File: src/rtl/regfile_scoreboard.sv
// -----------------------------------------------------------------------------
// regfile_scoreboard
//
// Multi-port register file with a per-register busy scoreboard for the
// pipelined MIPS datapath. It replaces the older two-read/one-write file.
//
//   * NRD combinational read ports.
//   * Two write ports. When both target the same register, port 1 wins.
//   * One busy bit per register. A reservation sets the bit and a write-back
//     clears it. When both happen to the same register in one cycle, the
//     reservation wins, so a newer producer keeps the register busy.
//   * A registered count of busy registers, kept up to date incrementally.
//
// Optional feature, macro REGFILE_BYPASS_EN:
//   This macro enables write-first forwarding from the write ports to the read
//   ports. When it is undefined, reads return only the stored contents.
//
// Parameters:
//   BITSIZE  data width of each register
//   ADDSIZE  address width (depth = 2**ADDSIZE)
//   NRD      number of read ports (1..8)
//
// Ports:
//   clk            rising-edge clock
//   rst            asynchronous active-low reset
//   ra             read addresses, port k at [k*ADDSIZE +: ADDSIZE]
//   adat           read data,      port k at [k*BITSIZE +: BITSIZE]
//   rdy            rdy[k]=1 when the register read by port k is not busy
//   rw0/wdat0/wren0  write port 0
//   rw1/wdat1/wren1  write port 1 (higher priority)
//   rsv/rsv_en     destination reservation
//   busy_cnt       number of busy registers (0..2**ADDSIZE)
// -----------------------------------------------------------------------------
module regfile_scoreboard #(
  parameter int BITSIZE = 16,
  parameter int ADDSIZE = 4,
  parameter int NRD     = 2
) (
  input  logic                   clk,
  input  logic                   rst,
  input  logic [NRD*ADDSIZE-1:0] ra,
  output logic [NRD*BITSIZE-1:0] adat,
  output logic [NRD-1:0]         rdy,
  input  logic [ADDSIZE-1:0]     rw0,
  input  logic [BITSIZE-1:0]     wdat0,
  input  logic                   wren0,
  input  logic [ADDSIZE-1:0]     rw1,
  input  logic [BITSIZE-1:0]     wdat1,
  input  logic                   wren1,
  input  logic [ADDSIZE-1:0]     rsv,
  input  logic                   rsv_en,
  output logic [ADDSIZE:0]       busy_cnt
);

  localparam int DEPTH = 1 << ADDSIZE;

  logic [BITSIZE-1:0] regs [DEPTH];
  logic [DEPTH-1:0]   busy;
  logic [DEPTH-1:0]   set_vec;
  logic [DEPTH-1:0]   clr_vec;
  logic [DEPTH-1:0]   busy_nxt;
  logic               cnt_inc;
  logic               cnt_dec0;
  logic               cnt_dec1;

  // ---------------------------------------------------------------------------
  // Register storage
  // ---------------------------------------------------------------------------
  // NOTE: the storage is reset in flops on purpose, because every register has
  // to read back 0 immediately after reset. For that reason it cannot be
  // mapped to a RAM macro that has no reset.
  always_ff @(posedge clk or negedge rst) begin
    if (!rst) begin
      for (int r = 0; r < DEPTH; r++) regs[r] <= '0;
    end else begin
      for (int r = 0; r < DEPTH; r++) begin
        // Port 1 is tested first, so on an address collision port 0 is dropped.
        if (wren1 && rw1 == ADDSIZE'(r))      regs[r] <= wdat1;
        else if (wren0 && rw0 == ADDSIZE'(r)) regs[r] <= wdat0;
      end
    end
  end

  // ---------------------------------------------------------------------------
  // Busy scoreboard
  // ---------------------------------------------------------------------------
  // NOTE: every variable written in this block is given a default first. If
  // any path left one unassigned, a latch would be inferred.
  always_comb begin
    set_vec = '0;
    clr_vec = '0;
    if (rsv_en) set_vec[rsv] = 1'b1;
    if (wren0)  clr_vec[rw0] = 1'b1;
    if (wren1)  clr_vec[rw1] = 1'b1;
    // The reservation overrides a write-back to the same register.
    busy_nxt = set_vec | (busy & ~clr_vec);
  end

  // Only the reserved register can rise. Each write port can drop at most one
  // register. When both ports hit the same register, port 1 alone accounts
  // for the drop, so it is not counted twice.
  assign cnt_inc  = rsv_en & ~busy[rsv];
  assign cnt_dec0 = wren0 & busy[rw0] & ~set_vec[rw0] & ~(wren1 && rw1 == rw0);
  assign cnt_dec1 = wren1 & busy[rw1] & ~set_vec[rw1];

  // NOTE: state registers use non-blocking assignments. All flops then sample
  // pre-edge values, whatever order the blocks are evaluated in.
  always_ff @(posedge clk or negedge rst) begin
    if (!rst) begin
      busy     <= '0;
      busy_cnt <= '0;
    end else begin
      busy     <= busy_nxt;
      busy_cnt <= busy_cnt + (ADDSIZE+1)'(cnt_inc)
                           - (ADDSIZE+1)'(cnt_dec0)
                           - (ADDSIZE+1)'(cnt_dec1);
    end
  end

  // ---------------------------------------------------------------------------
  // Read ports
  // ---------------------------------------------------------------------------
  for (genvar k = 0; k < NRD; k++) begin : g_rd
    logic [ADDSIZE-1:0] a;
    assign a = ra[k*ADDSIZE +: ADDSIZE];

`ifdef REGFILE_BYPASS_EN
    logic hit0;
    logic hit1;
    // Forwarding is gated by rst, so reads during reset show the cleared file.
    assign hit1 = rst & wren1 & (rw1 == a);
    assign hit0 = rst & wren0 & (rw0 == a);

    assign adat[k*BITSIZE +: BITSIZE] = hit1 ? wdat1 :
                                        hit0 ? wdat0 : regs[a];
    // A write-back this cycle frees the register early, unless a new producer
    // reserves it in the same cycle.
    assign rdy[k] = ~busy[a] | ((hit0 | hit1) & ~(rsv_en && rsv == a));
`else
    assign adat[k*BITSIZE +: BITSIZE] = regs[a];
    assign rdy[k]                     = ~busy[a];
`endif
  end

endmodule

File: config.mk
export PLATFORM = asap7
export DESIGN_NAME = regfile_scoreboard
export DESIGN_NICKNAME = d
export VERILOG_FILES = /design/src/rtl/regfile_scoreboard.sv
export SDC_FILE = /design/constraint.sdc
export NUM_CORES = 1
export LEC_CHECK = 0
export BUFFER_PORTS_ARGS = -buffer_cell BUFx2_ASAP7_75t_R
export CAP_MARGIN = 20
export CORE_AREA = 1.2 1.2 26.6 24.3
export CORNER = TC
export DETAILED_ROUTE_END_ITERATION = 12
export DIE_AREA = 0 0 27.8 25.5
export PLACE_DENSITY = 0.8
export SYNTH_ARGS = -nofsm -noshare
export SYNTH_HDL_FRONTEND = slang
export SYNTH_SLANG_ARGS = --single-unit
File: constraint.sdc
# times in ps, capacitances in fF
create_clock -name clk -period 690 [get_ports clk]
set_input_delay 138 -clock clk [delete_from_list [all_inputs] [get_ports clk]]
set_output_delay 138 -clock clk [all_outputs]
set_load 3 [all_outputs]
File: asap7_excerpts/config.mk
# Excerpt of asap7/config.mk
# The design's config.mk overrides what is set with ?=.
export DONT_USE_CELLS          = *x1p*_ASAP7* *xp*_ASAP7*
export DONT_USE_CELLS          += SDF* ICG*
export MIN_ROUTING_LAYER       ?= M2
export MIN_CLK_ROUTING_LAYER   ?= M4
export MAX_ROUTING_LAYER       ?= M7
File: asap7_excerpts/tech.lef
# Excerpt of asap7/lef/asap7_tech_1x_201209.lef
LAYER M1
  TYPE ROUTING ;
  DIRECTION VERTICAL ;
  PITCH 0.036 ;
  WIDTH 0.018 ;
END M1
LAYER M2
  TYPE ROUTING ;
  DIRECTION HORIZONTAL ;
  WIDTH 0.018 ;
  PITCH 0.045 0.036 ;
END M2
LAYER M3
  TYPE ROUTING ;
  DIRECTION VERTICAL ;
  PITCH 0.036 ;
  WIDTH 0.018 ;
END M3
LAYER M4
  TYPE ROUTING ;
  DIRECTION HORIZONTAL ;
  PITCH 0.048 ;
  WIDTH 0.024 ;
END M4
LAYER M5
  TYPE ROUTING ;
  DIRECTION VERTICAL ;
  PITCH 0.048 ;
  WIDTH 0.024 ;
END M5
LAYER M6
  TYPE ROUTING ;
  DIRECTION HORIZONTAL ;
  PITCH 0.064 ;
  WIDTH 0.032 ;
END M6
LAYER M7
  TYPE ROUTING ;
  DIRECTION VERTICAL ;
  PITCH 0.064 ;
  WIDTH 0.032 ;
  TYPE ROUTING ;
  DIRECTION VERTICAL ;
END M7
# Excerpt of asap7/lef/asap7sc7p5t_28_R_1x_220121a.lef
SITE asap7sc7p5t
  CLASS CORE ;
  SIZE 0.054 BY 0.270 ;
END asap7sc7p5t
File: asap7_excerpts/setRC.tcl
# Excerpt of asap7/setRC.tcl
# Resistance in kohm and capacitance in fF, per um of wire. Final timing uses extracted values instead.
set_layer_rc -layer M2 -resistance 4.62311E-02 -capacitance 1.84542E-01
set_layer_rc -layer M3 -resistance 3.63251E-02 -capacitance 1.53955E-01
set_layer_rc -layer M4 -resistance 2.03083E-02 -capacitance 1.89434E-01
set_layer_rc -layer M5 -resistance 1.93005E-02 -capacitance 1.71593E-01
set_layer_rc -layer M6 -resistance 1.18619E-02 -capacitance 1.76146E-01
set_layer_rc -layer M7 -resistance 1.25311E-02 -capacitance 1.47030E-01
set_wire_rc -signal -resistance 3.23151E-02 -capacitance 1.73323E-01
set_wire_rc -clock -resistance 5.13971E-02 -capacitance 1.44549E-01
File: asap7_excerpts/cells.lib
/* Parts of the Liberty data used for synthesis and timing (excerpt, values as in the source).
   Cells: for some kinds of gate, the type with the most instances after synthesis (run 1). It also
   covers part of the worst setup path after layout (run 1). Delay tables are given for some arcs of
   that path. Where several tables fit an arc's edges, the slowest sets its delay; tables that set
   no delay on this path are left out. Units and nominal conditions, the same in each file, are
   given once. Everything else is left out. */
/* asap7/lib/NLDM/asap7sc7p5t_AO_RVT_TT_nldm_211120.lib.gz */
library (asap7sc7p5t_AO_RVT_TT_nldm_211120) {
  delay_model : table_lookup;
  capacitive_load_unit (1,ff);
  leakage_power_unit : "1pW";
  time_unit : "1ps";
  voltage_unit : "1V";
  nom_temperature : 25;
  nom_voltage : 0.7;
  operating_conditions (PVT_0P7V_25C) {
    process : 1;
    temperature : 25;
    voltage : 0.7;
  }
  lu_table_template (delay_template_7x7_x1) {
    variable_1 : input_net_transition;
    variable_2 : total_output_net_capacitance;
  }
  cell (AO21x1_ASAP7_75t_R) {
    area : 0.08748;
    pin (Y) {
      direction : output;
      function : "(A1 * A2) + (B)";
      max_capacitance : 46.08;
      timing () {
        related_pin : "B";
        timing_sense : positive_unate;
        timing_type : combinational;
        when : "(!A1 * A2)";
        cell_fall (delay_template_7x7_x1) {
          index_1 ("5, 10, 20, 40, 80, 160, 320");
          index_2 ("0.72, 1.44, 2.88, 5.76, 11.52, 23.04, 46.08");
          values ( \
            "20.81, 23.8612, 29.1279, 38.7999, 57.5879, 94.9455, 169.559", \
            "22.0584, 25.1099, 30.3734, 40.0511, 58.8442, 96.2096, 170.819", \
            "24.6174, 27.6486, 32.9208, 42.6057, 61.4042, 98.7667, 173.379", \
            "28.9417, 32.0751, 37.433, 47.1668, 65.987, 103.329, 177.942", \
            "35.149, 38.4277, 43.9538, 53.8348, 72.8262, 110.203, 184.794", \
            "44.1108, 47.6239, 53.3742, 63.4855, 82.4563, 120.003, 194.66", \
            "57.3373, 61.3034, 67.5283, 77.9373, 96.9572, 134.506, 209.271" \
          );
        }
      }
    }
    pin (A1) {
      direction : input;
      capacitance : 0.556025;
    }
    pin (A2) {
      direction : input;
      capacitance : 0.57002;
    }
    pin (B) {
      direction : input;
      capacitance : 0.570737;
    }
  }
}
/* asap7/lib/NLDM/asap7sc7p5t_INVBUF_RVT_TT_nldm_220122.lib.gz */
library (asap7sc7p5t_INVBUF_RVT_TT_nldm_211120) {
  lu_table_template (delay_template_7x7_x1) {
    variable_1 : input_net_transition;
    variable_2 : total_output_net_capacitance;
  }
  cell (BUFx2_ASAP7_75t_R) {
    area : 0.0729;
    leakage_power () {
      value : 136.426;
    }
    pin (Y) {
      direction : output;
      function : "A";
      max_capacitance : 92.16;
    }
    pin (A) {
      direction : input;
      capacitance : 0.534279;
    }
  }
  cell (BUFx5_ASAP7_75t_R) {
    area : 0.11664;
    pin (Y) {
      direction : output;
      function : "A";
      max_capacitance : 184.32;
      timing () {
        related_pin : "A";
        timing_sense : positive_unate;
        timing_type : combinational;
        cell_rise (delay_template_7x7_x1) {
          index_1 ("5, 10, 20, 40, 80, 160, 320");
          index_2 ("2.88, 5.76, 11.52, 23.04, 46.08, 92.16, 184.32");
          values ( \
            "20.2597, 23.3439, 28.6351, 38.2731, 56.9284, 93.8765, 167.645", \
            "21.929, 25.018, 30.3061, 39.9558, 58.7104, 95.7057, 169.477", \
            "25.5312, 28.5915, 33.8334, 43.5031, 62.2041, 99.0993, 172.899", \
            "31.8288, 34.9056, 40.1994, 49.8038, 68.4584, 105.45, 179.219", \
            "40.7598, 43.9421, 49.3706, 59.0758, 77.7183, 114.725, 188.451", \
            "52.9099, 56.5134, 62.222, 72.0305, 90.6199, 127.541, 201.367", \
            "68.2428, 72.3648, 78.7696, 88.8485, 107.354, 144.019, 217.611" \
          );
        }
      }
    }
    pin (A) {
      direction : input;
      capacitance : 0.629797;
    }
  }
}
/* asap7/lib/NLDM/asap7sc7p5t_OA_RVT_TT_nldm_211120.lib.gz */
library (asap7sc7p5t_OA_RVT_TT_nldm_211120) {
  lu_table_template (delay_template_7x7_x1) {
    variable_1 : input_net_transition;
    variable_2 : total_output_net_capacitance;
  }
  cell (OA211x2_ASAP7_75t_R) {
    area : 0.11664;
    leakage_power () {
      value : 158.446;
    }
    pin (Y) {
      direction : output;
      function : "(A1 * B * C) + (A2 * B * C)";
      max_capacitance : 92.16;
      timing () {
        related_pin : "C";
        timing_sense : positive_unate;
        timing_type : combinational;
        when : "(A1 * A2 * B)";
        cell_fall (delay_template_7x7_x1) {
          index_1 ("5, 10, 20, 40, 80, 160, 320");
          index_2 ("1.44, 2.88, 5.76, 11.52, 23.04, 46.08, 92.16");
          values ( \
            "37.0058, 41.0607, 47.5157, 58.1901, 77.7215, 115.512, 190.652", \
            "38.6479, 42.7264, 49.1665, 59.8445, 79.4002, 117.215, 192.336", \
            "42.104, 46.1781, 52.5883, 63.3702, 82.926, 120.724, 195.861", \
            "49.774, 53.8421, 60.2916, 71.0875, 90.6308, 128.458, 203.58", \
            "64.0913, 68.2256, 74.6866, 85.4773, 104.973, 142.811, 217.838", \
            "86.499, 91.0953, 98.195, 109.334, 129.061, 166.855, 241.953", \
            "118.42, 123.889, 131.769, 143.737, 163.894, 201.632, 276.585" \
          );
        }
      }
    }
    pin (A1) {
      direction : input;
      capacitance : 0.488092;
    }
    pin (A2) {
      direction : input;
      capacitance : 0.516908;
    }
    pin (B) {
      direction : input;
      capacitance : 0.393812;
    }
    pin (C) {
      direction : input;
      capacitance : 0.404454;
    }
  }
}
/* asap7/lib/NLDM/asap7sc7p5t_SEQ_RVT_TT_nldm_220123.lib */
library (asap7sc7p5t_SEQ_RVT_TT_nldm_220123) {
  cell (DFFASRHQNx1_ASAP7_75t_R) {
    area : 0.37908;
    leakage_power () {
      value : 288.555;
    }
    pin (QN) {
      direction : output;
      function : "IQN";
      max_capacitance : 46.08;
    }
    pin (CLK) {
      direction : input;
      capacitance : 0.462899;
    }
    pin (D) {
      direction : input;
      capacitance : 0.561679;
    }
    pin (RESETN) {
      direction : input;
      capacitance : 0.73979;
    }
    pin (SETN) {
      direction : input;
      capacitance : 1.07945;
    }
    ff (IQN,IQNN) {
      clear : "!SETN";
      clocked_on : "CLK";
      next_state : "!D";
      preset : "!RESETN";
    }
  }
}
/* asap7/lib/NLDM/asap7sc7p5t_SIMPLE_RVT_TT_nldm_211120.lib.gz */
library (asap7sc7p5t_SIMPLE_RVT_TT_nldm_211120) {
  cell (NAND2x1_ASAP7_75t_R) {
    area : 0.08748;
    leakage_power () {
      value : 91.2355;
    }
    pin (Y) {
      direction : output;
      function : "(!A) + (!B)";
      max_capacitance : 46.08;
    }
    pin (A) {
      direction : input;
      capacitance : 0.990183;
    }
    pin (B) {
      direction : input;
      capacitance : 0.990331;
    }
  }
  cell (NOR2x1_ASAP7_75t_R) {
    area : 0.08748;
    leakage_power () {
      value : 82.0628;
    }
    pin (Y) {
      direction : output;
      function : "(!A * !B)";
      max_capacitance : 46.08;
    }
    pin (A) {
      direction : input;
      capacitance : 1.00136;
    }
    pin (B) {
      direction : input;
      capacitance : 1.01718;
    }
  }
}
# The excerpt's cells in the synthesized netlist (run 1)
# synth_cells_by_type
cell	count	total_area_um2
OA211x2	359	41.874
NAND2x1	328	28.693
DFFASRHQNx1	277	105.005
BUFx2	265	19.318
NOR2x1	243	21.258
AO21x1	198	17.321
BUFx5	1	0.117
other types (29)	863	83.048
all cells	2534	316.634

# Slew, load and delay along the final worst setup path (run 1)
# With extracted wires. A load is pins plus wire; the timer also models wire resistance, so a delay can differ from the table's value at that load.
# layout_path_start
kind	input to output
port_arrival_ps	138.0
# layout_path_arcs
cell	arc	edge_in_out	input_wire_delay_ps	input_transition_ps	load_fF	cell_delay_ps
BUFx5	A to Y	rise to rise	0.1	0.4	40.85	38.8
INVx1	A to Y	rise to fall	12.2	95.1	12.08	71.9
BUFx3	A to Y	fall to fall	4.0	103.0	17.73	58.0
OA211x2	C to Y	fall to fall	2.4	51.5	0.83	52.2
AO21x1	B to Y	fall to fall	0.1	14.6	0.65	22.9
OA211x2	A2 to Y	fall to fall	0.0	11.7	0.91	31.9
AO21x1	B to Y	fall to fall	0.1	15.0	2.86	31.1
BUFx2	A to Y	fall to fall	1.0	27.6	3.17	29.7
# layout_capture
arrival_time_ps	494.9
t_required_ps	552.0
slack_ps	57.1

==> results of run 1 <==
-- stage by stage --
stage | utilization (%) | setup WS [ps] | power [mW]
2_1_floorplan | - | 102 | 1.37
3_3_place_gp | 56.2 | 62.8 | 1.46
3_5_place_dp | 56.2 | 53.5 | 1.47
4_1_cts | 57.4 | 74.2 | 1.85
5_1_grt | 57.4 | 57.0 | 1.91
6_report | 57.4 | 57.1 | 1.87
-- cells in the mapped netlist, drive strengths merged, types with 19 or more instances --
master | number | share of area (%)
AND2 | 35 | 0.97
AO21 | 198 | 5.5
AO221 | 145 | 6.7
AOI21 | 94 | 3.5
BUF | 287 | 6.8
DFFASRHQN | 277 | 33
INV | 208 | 2.9
NAND2 | 328 | 9.1
NOR2 | 243 | 6.7
OA21 | 182 | 5.9
OA211 | 359 | 13
OR2 | 19 | 0.53
OR3 | 87 | 2.4
-- flip-flops by register name, indices dropped and copies added (netlist names) --
signal	flops
busy_cnt	5
busy	16
regs	256
-- final timing paths --
check,start,end,slack [ps],cells past startpoint
max,ra[0],adat[5],57,8
min,rst,regs[222],53,1
max reg2reg,busy[1],busy_cnt[3],170,12
min reg2reg,busy[8],busy[8],58,1
max in group asynchronous,rst,regs[134],443,2
min in group clk,busy[8],busy[8],58,1
-- cells in the final DEF, fill, tap and decap left out, types with 11 or more instances in the layout --
cell,synthesis,final
BUFx2,265,91
AND3x1,18,18
OA21x2,182,182
OA211x2,359,359
XOR2x2,11,11
INVx1,207,207
BUFx3,18,46
AO21x1,198,198
NOR2x1,243,243
NAND2x1,328,328
AND2x2,35,35
TIEHIx1,1,277
OR2x2,18,18
OR3x1,87,87
AOI21x1,94,94
DFFASRHQNx1,277,277
BUFx16f,0,14
AO221x1,145,145
-- critical path: cells and delay by family --
family	cells	cell delay (ps)
AOI/OAI and AO/OA	4	138
buffers and inverters	4	198
-- cells by family (layout without fill, tap and decap cells) --
family	count (synthesis)	in the layout	synth area share, %
other	1	277	0.0138
AOI/OAI and AO/OA	999	999	35.6
adders and majority gates	2	2	0.129
DFF	277	277	33.2
and+or+nand+nor	746	746	20.7
buffers and inverters	495	391	9.67
xor gates and xnor gates	14	14	0.709
-- metal layers --
metal | routed length, um | vias up | GRT usage (%)
M1 | - | 8989 | -
M4 | 2290 | 454 | 7.95
M2 | 2630 | 14701 | 36.5
M7 | 0 | - | 0.00794
M5 | 533 | 21 | 4.55
M6 | 21 | 0 | 0
M3 | 4890 | 3598 | 34.0
-- power groups by stage --
stage	sequential, mW	clock, mW	combinational (mW)
after floorplan	0.716	0	0.655
after CTS	0.732	0.383	0.738
after global routing	0.740	0.397	0.775
after global placement	0.738	0	0.723
after detailed placement	0.739	0	0.735
final	0.735	0.387	0.750
-- area by class of cell --
type / instances / area share [%]
Multi-Input combinational cell: 1761 / 54.2
Sequential cell: 277 / 31.5
Timing Repair Buffer: 153 / 3.95
Tie cell: 277 / 3.63
Inverter: 208 / 2.73
Clock buffer: 27 / 2.03
Tap cell: 213 / 1.86
Clock inverter: 3 / 0.0961
==> summary.txt, run 1 <==
Final Hold Viols: 0
Vias in the first global route: 23,456
Share of cells above drive strength 1: 29.6%
Internal: 1.22 mW
Pin count of the biggest net entering global routing: 131
Placed instance area: 327 um2
Crit Path Max Fanout: 44
Post-CTS Resized: 0
Ys flop type: DFFASRHQNx1
Mapped cell area: 317 um2
Status: completed
Slew HR: 18.3%
Fin crit period: 633 ps
Final cell count without fillers: 2,919
Fillers: 3,094
Post-route cell area: 334 um2
Port Buf Inserts: 95
Clock Latency Late Sink: 92 ps
Final period util: 91.7%
Critical Path Max Stage Delay: 72 ps
Sequential Area: 105 um2
Cts bufs inserted: 17
FF+latch count, synth: 277
Max rail drop VDD: 0.00257 V
P_leak: 213 nW
Routed Antenna Nets: 0
First-pass detailed-route iteration total: 5
CP Cell Sequence: BUFx5, INVx1, BUFx3, OA211x2, AO21x1, OA211x2, AO21x1, BUFx2
First-pass GRT wire length: 14,600 um
Unrepaired setup endpoints after global routing: false
Seq pwr share: 39.3%
Wire per inst: 3.55 um
Die X: 27.8 um
Maximum clock rate: 1580 MHz
Placed Cells incl. Taps: 2,889
Switching share of power: 34.9%
Gr usage total: 16.9%
Starting Density: 54.5%
Clock transition at path regs: 17 ps
Combinational cell fraction of total power: 40.1%
Overall routed net length: 10,400 um
Warning count from the yosys run: 1
Top Ports: 96
Clock Path Buffers: 3
Final sum of negative setup slack: 0 ps
# nets final: 2,754
GPL Wtd Cong: 0.629
Antenna diodes: 0
Post-detail-place hpwl: 6310 um
Worst hold path class: input pin to asynchronous set/reset pin
Critical-path top delay cell: INVx1
Final setup vio count: 0
Max-cap violation count: 0
Area of the multi-input gates: 181 um2
DRC: 0
1st-iter DRT viols: 1,154
Ys async rst share: 100%
Pwr/cell area: 5610 mW/mm2
Setup Buffers After CTS: 0
Number of distinct library cells after synthesis: 36
Crit end category: output pin
Clock share of power: 20.7%
Worst path required time: 552 ps
CTS tree: built
H-tree depth: 1
Die Ht: 25.5 um
Clock Skews: 2.59 ps
Synthesis-to-finish area growth: 5.39%
CP Class: input pin to output pin
Vias: 27,763
Final hold slack: 53.2 ps
Mapped Cells: 2,534
Core Rows: 85
Avg Cell Area, Syn: 0.125 um2
Worst-Margin Slew: 262 ps
GRT overflow: 0
Clock sink total: 277
Core Box Area: 581 um2
Die Area: 709 um2
Final slew viol count: 0
Critical path launch point type: input pin
Seq/Total Area, Yosys: 33.2%
Via density per instance: 9.51
WP data arrival: 495 ps
CTS Hold Bufs: 0
P_sw: 0.653 mW
Clock Tree Root: BUFx8
Power figures use the tool's default switching activity.
==> run 2: changes to the inputs <==
- GPL_TIMING_DRIVEN: unset -> 0
==> summary.txt, run 2 (synthesis gave the netlist of run 1 again) <==
Status: completed
M4 routed wirelength: 2340 um (+2.2%)
Critical path's most frequent cell: BUFx2
Clock Skews: 2.72 ps (+0.140 ps)
Pin count of the biggest net entering global routing: 89 (-32%)
First-pass detailed-route iteration total: 6 (+1)
Slew HR: 25.3% (+7.0 points)
Clock transition at path regs: 20 ps (+3 ps)
Post-detail-place hpwl: 8750 um (+39%)
Die Area: 709 um2 (unchanged)
CP Class: input pin to output pin
Crit end category: output pin
Final slew viol count: 0 (unchanged)
CP Cell Sequence: BUFx2, BUFx2, BUFx2, OA211x2, OR3x1, OA211x2, AO21x1, BUFx2
Clock Tree Root: BUFx8
Via density per instance: 9.37 (-1.5%)
Clock share of power: 19.1% (-1.6 points)
GPL Wtd Cong: 0.753 (+20%)
Antenna diodes: 0 (unchanged)
Clock Latency Late Sink: 90 ps (-2 ps)
Switching share of power: 37.1% (+2.2 points)
CTS tree: built
Overall routed net length: 11,500 um (+11%)
Critical Path Max Stage Delay: 47 ps (-24 ps)
Routed Antenna Nets: 0 (unchanged)
Share of cells above drive strength 1: 34.6% (+4.9 points)
Vias: 29,265 (+5.4%)
Commonest cells after routing, fill and taps aside: OA211x2 (359), BUFx2 (333), NAND2x1 (328)
Seq pwr share: 38.6% (-0.7 points)
Post-CTS Resized: 0 (unchanged)
M2 WL: 2970 um (+13%)
Maximum clock rate: 1780 MHz (+13%)
Top Ports: 96 (unchanged)
P_leak: 229 nW (+7.5%)
Final period util: 81.5% (-10 points)
Internal: 1.20 mW (-1.1%)
Clock Path Buffers: 3 (unchanged)
WP data arrival: 425 ps (-70 ps)
Pwr/cell area: 5500 mW/mm2 (-1.9%)
Instance count on the critical path: 8 (unchanged)
Critical path launch point type: input pin
GRT overflow: 0 (unchanged)
GR Layer Usage M3: 37.2% (+3.1 points)
Worst path top cell family by delay: buffers and inverters
Critical-path top delay cell: BUFx2
Final Hold Viols: 0 (unchanged)
Final sum of negative setup slack: 0 ps (unchanged)
Clock sink total: 277 (unchanged)
Worst path required time: 552 ps (about the same)
Fin crit period: 562 ps (-70.4 ps)
# nets final: 2,959 (+7.4%)
P_sw: 0.710 mW (+8.9%)
Largest regs: regs (256), busy (16), busy_cnt (5)
Unrepaired setup endpoints after global routing: false
Setup Buffers After CTS: 0 (unchanged)
Port Buf Inserts: 68 (-28%)
GR M2 Demand/Resource: 39.6% (+3.1 points)
Core Rows: 85 (unchanged)
Worst r2r path cells: 13 (+1)
Worst-Margin Slew: 239 ps (-22.3 ps)
Placed Cells incl. Taps: 3,094 (+7.1%)
1st-iter DRT viols: 1,291 (+12%)
Synthesis-to-finish area growth: 9.90%
Die Ht: 25.5 um (unchanged)
GRT M4 Usage: 8.50% (+0.56 points)
CTS Hold Bufs: 0 (unchanged)
Vias in the first global route: 24,527 (+4.6%)
Max reg flops: 256 (unchanged)
Max-cap violation count: 0 (unchanged)
Cts bufs inserted: 17 (unchanged)
GRT busiest layer: M2
Final cell count without fillers: 3,123 (+7.0%)
Starting Density: 54.5% (unchanged)
WL M3: 5360 um (+9.6%)
Power Total: 1.92 mW (+2.3%)
Most common cell after layout, fill and taps aside: OA211x2
Max rail drop VDD: 0.00274 V (+6.5%)
Combinational cell fraction of total power: 42.3% (+2.2 points)
Fillers: 3,166 (+2.3%)
Worst hold path class: input pin to asynchronous set/reset pin
First-pass GRT wire length: 15,800 um (+7.9%)
Die X: 27.8 um (unchanged)
Gr usage total: 18.7% (+1.8 points)
Core Box Area: 581 um2 (unchanged)
H-tree depth: 1 (unchanged)
Largest Register: regs
DRC: 0 (unchanged)
Final setup vio count: 0 (unchanged)
Final Util: 59.9% (+2.5 points)
Wire per inst: 3.67 um (+3.4%)
Crit Path Max Fanout: 10 (-77%)
CP Buf/Inv Count: 4 (unchanged)
## run 2: changes by cell type in the layout (fill, tap and decap cells not counted), sizes merged
cell / change
INV: +4
BUF: +199
CKINVDC: +1
## run 2: final cells by class
cell class                 instances  area (um2)  area share (%)
tap                              213        6.21            1.78
buffer                           287        21.5            6.18
clock buffer                      21        5.67            1.63
timing repair buffer              71        6.37            1.83
multi-input combinational       1761         181            52.0
tie                              277        12.1            3.48
inverter                         208        9.11            2.62
sequential                       277         105            30.2
clock inverter                     8        1.04           0.297
## run 2: through the flow
step	hold slack (ps)	area, um2	setup slack, ps
2_1_floorplan	55.6	329	102
3_3_place_gp	58.2	340	19.0
3_5_place_dp	57.9	341	51.5
4_1_cts	55.3	348	136
5_1_grt	50.1	348	126
6_report	49.0	348	128
## run 2: path summary, 6_finish.rpt
path / start / endpoint / slack, ps
max reg2reg: busy[6] / busy_cnt[3] / 177
min in group clk: busy[8] / busy[8] / 59
min: rst / regs[60] / 49
max: ra[0] / adat[14] / 128
max in group asynchronous: rst / regs[204] / 448
min reg2reg: busy[8] / busy[8] / 59
## run 2: power groups by stage
stage          sequential [mW]  clock [mW]  combinational, mW
2_1_floorplan            0.716           0              0.655
3_3_place_gp             0.746           0              0.773
3_5_place_dp             0.742           0              0.789
4_1_cts                  0.734       0.362              0.791
5_1_grt                  0.742       0.376              0.828
6_report                 0.739       0.366              0.811
## run 2: routing by layer
| metal | vias up | part of all wire [%] |
|---|---|---|
| M1 | 9398 | - |
| M4 | 592 | 20 |
| M2 | 15381 | 26 |
| M6 | 2 | 0.59 |
| M5 | 51 | 6.4 |
| M3 | 3841 | 47 |
| M7 | - | 0 |
==> run 3: changes to the inputs <==
- clock period: 690 -> 520 ps (I/O delays scaled with it)
==> summary.txt, run 3 (synthesis gave the netlist of run 1 again) <==
Post-CTS Resized: 0 (unchanged)
WP data arrival: 577 ps (+153 ps)
Pwr/cell area: 7390 mW/mm2 (+34%)
Die X: 27.8 um (unchanged)
Clock Path Buffers: 3 (unchanged)
Critical-path top delay cell: DFFASRHQNx1
Worst path top cell family by delay: simple AND/OR/NAND/NOR gates
First-pass detailed-route iteration total: 4 (-2)
Status: completed
Final hold slack: 14.0 ps (-35.0 ps)
Final slew viol count: 0 (unchanged)
Fillers: 3,116 (-1.6%)
# nets final: 2,960 (+0.034%)
Gr usage total: 18.8% (+0.082 points)
Most common cell after layout, fill and taps aside: OA211x2
Reg-to-reg slack, setup: 16 ps (-162 ps)
Crit end category: flip-flop
H-tree depth: 1 (unchanged)
Worst hold path class: input pin to asynchronous set/reset pin
Worst path required time: 593 ps (+41 ps)
Crit Path Max Fanout: 5 (-5)
Vias: 29,423 (+0.54%)
Core Box Area: 581 um2 (unchanged)
Clock Tree Root: BUFx8
Final Hold Viols: 0 (unchanged)
CTS Hold Bufs: 0 (unchanged)
Post-route cell area: 350 um2 (+0.55%)
Largest regs: regs (256), busy (16), busy_cnt (5)
Overall routed net length: 11,500 um (+0.44%)
Clock Latency Late Sink: 92 ps (+2 ps)
Final sum of negative setup slack: 0 ps (unchanged)
Max-cap violation count: 0 (unchanged)
Commonest cells after routing, fill and taps aside: OA211x2 (359), BUFx2 (328), NAND2x1 (328)
CP Class: flip-flop to flip-flop
Clock sink total: 277 (unchanged)
Setup Buffers After CTS: 0 (unchanged)
Final cell count without fillers: 3,126 (+0.096%)
Wire per inst: 3.69 um (+0.34%)
Worst slack, placed: -60.2 ps (-112 ps)
Port Buf Inserts: 68 (unchanged)
Cts bufs inserted: 18 (+1)
Final Util: 60.2% (+0.33 points)
Largest Register: regs
CP Cell Sequence: NAND2x1, OA211x2, OR4x1, AND5x1, OA211x2, FAx1, INVx1, AO211x2, OR4x2, OR2x6, FAx1, XNOR2x2
Power Total: 2.59 mW (+35%)
1st-iter DRT viols: 1,232 (-4.6%)
Unrepaired setup endpoints after global routing: false
Die Ht: 25.5 um (unchanged)
Clock transition at path regs: 17 ps (-3 ps)
Die Area: 709 um2 (unchanged)
Vias in the first global route: 24,632 (+0.43%)
GRT overflow: 0 (unchanged)
Worst-Margin Slew: 212 ps (-27.2 ps)
Synthesis-to-finish area growth: 10.5%
DRC: 0 (unchanged)
Fin crit period: 504 ps
Instance count on the critical path: 12 (+4)
Max reg flops: 256 (unchanged)
Top Ports: 96 (unchanged)
CTS tree: built
Via density per instance: 9.41 (+0.44%)
Placed Cells incl. Taps: 3,094 (unchanged)
Final setup vio count: 0 (unchanged)
P_leak: 232 nW (+1.3%)
Core Rows: 85 (unchanged)
Critical Path Max Stage Delay: 87 ps (+40 ps)
Share of cells above drive strength 1: 34.6% (+0.067 points)
Post-detail-place hpwl: 8780 um (+0.38%)
Final WS setup: 15.9 ps (-112 ps)
Pin count of the biggest net entering global routing: 87 (-2.2%)
GPL Wtd Cong: 0.763 (+1.4%)
Worst r2r path cells: 12 (-1)
Routed Antenna Nets: 0 (unchanged)
Maximum clock rate: 1980 MHz
CP Buf/Inv Count: 1 (-3)
Max rail drop VDD: 0.00384 V (+40%)
Placed instance area: 342 um2 (+0.26%)
Starting Density: 54.5% (unchanged)
Critical path launch point type: flip-flop
First-pass GRT wire length: 15,900 um (+0.50%)
Antenna diodes: 0 (unchanged)
Clock Skews: 4.23 ps (+1.51 ps)
Slew HR: 33.7% (+8.5 points)
Final period util: 96.9%
run 3: cell types whose count changed in the layout (fill, tap and decap cells not counted), sizes merged:
cell / change
CKINVDC: +1
BUF: +2
run 3: cell type report:
type | count | area (um2) | area share [%]
Multi-Input combinational cell | 1761 | 181 | 51.7
Sequential cell | 277 | 105 | 30.0
Buffer | 287 | 22.3 | 6.38
Tie cell | 277 | 12.1 | 3.46
Inverter | 208 | 9.11 | 2.60
Clock buffer | 23 | 6.42 | 1.83
Timing Repair Buffer | 71 | 6.37 | 1.82
Tap cell | 213 | 6.21 | 1.78
Clock inverter | 9 | 1.33 | 0.379
run 3: power breakdown:
group	total (mW)	switching (mW)	internal, mW	leakage, nW
registers	0.982	0.181	0.801	50.5
logic	1.08	0.518	0.563	170
clock network	0.524	0.254	0.270	11.1
total	2.59	0.953	1.63	232
run 3: final timing paths:
kind	from	endpoint
min reg2reg	busy[8]	busy[8]
min in group clk	rsv[3]	busy[8]
min	rst	regs[56]
max	busy[3]	busy_cnt[3]
max in group asynchronous	rst	regs[209]
max reg2reg	busy[3]	busy_cnt[3]
run 3: worst reg2reg max path: cells and delay by family, from the launching register on:
family                     cells  stage delay, ps
buffers and inverters          1              19
AOI/OAI and AO/OA              3             104
xor gates and xnor gates       1              31
adders and majority gates      2              83
and+or+nand+nor                5             163
DFF                            1              87
run 3: metal layers:
metal	global-route usage, %	wire [um]
M4	9.23	2400
M6	0.554	66
M3	37.9	5460
M5	6.15	683
M7	0.206	14
M2	38.6	2900
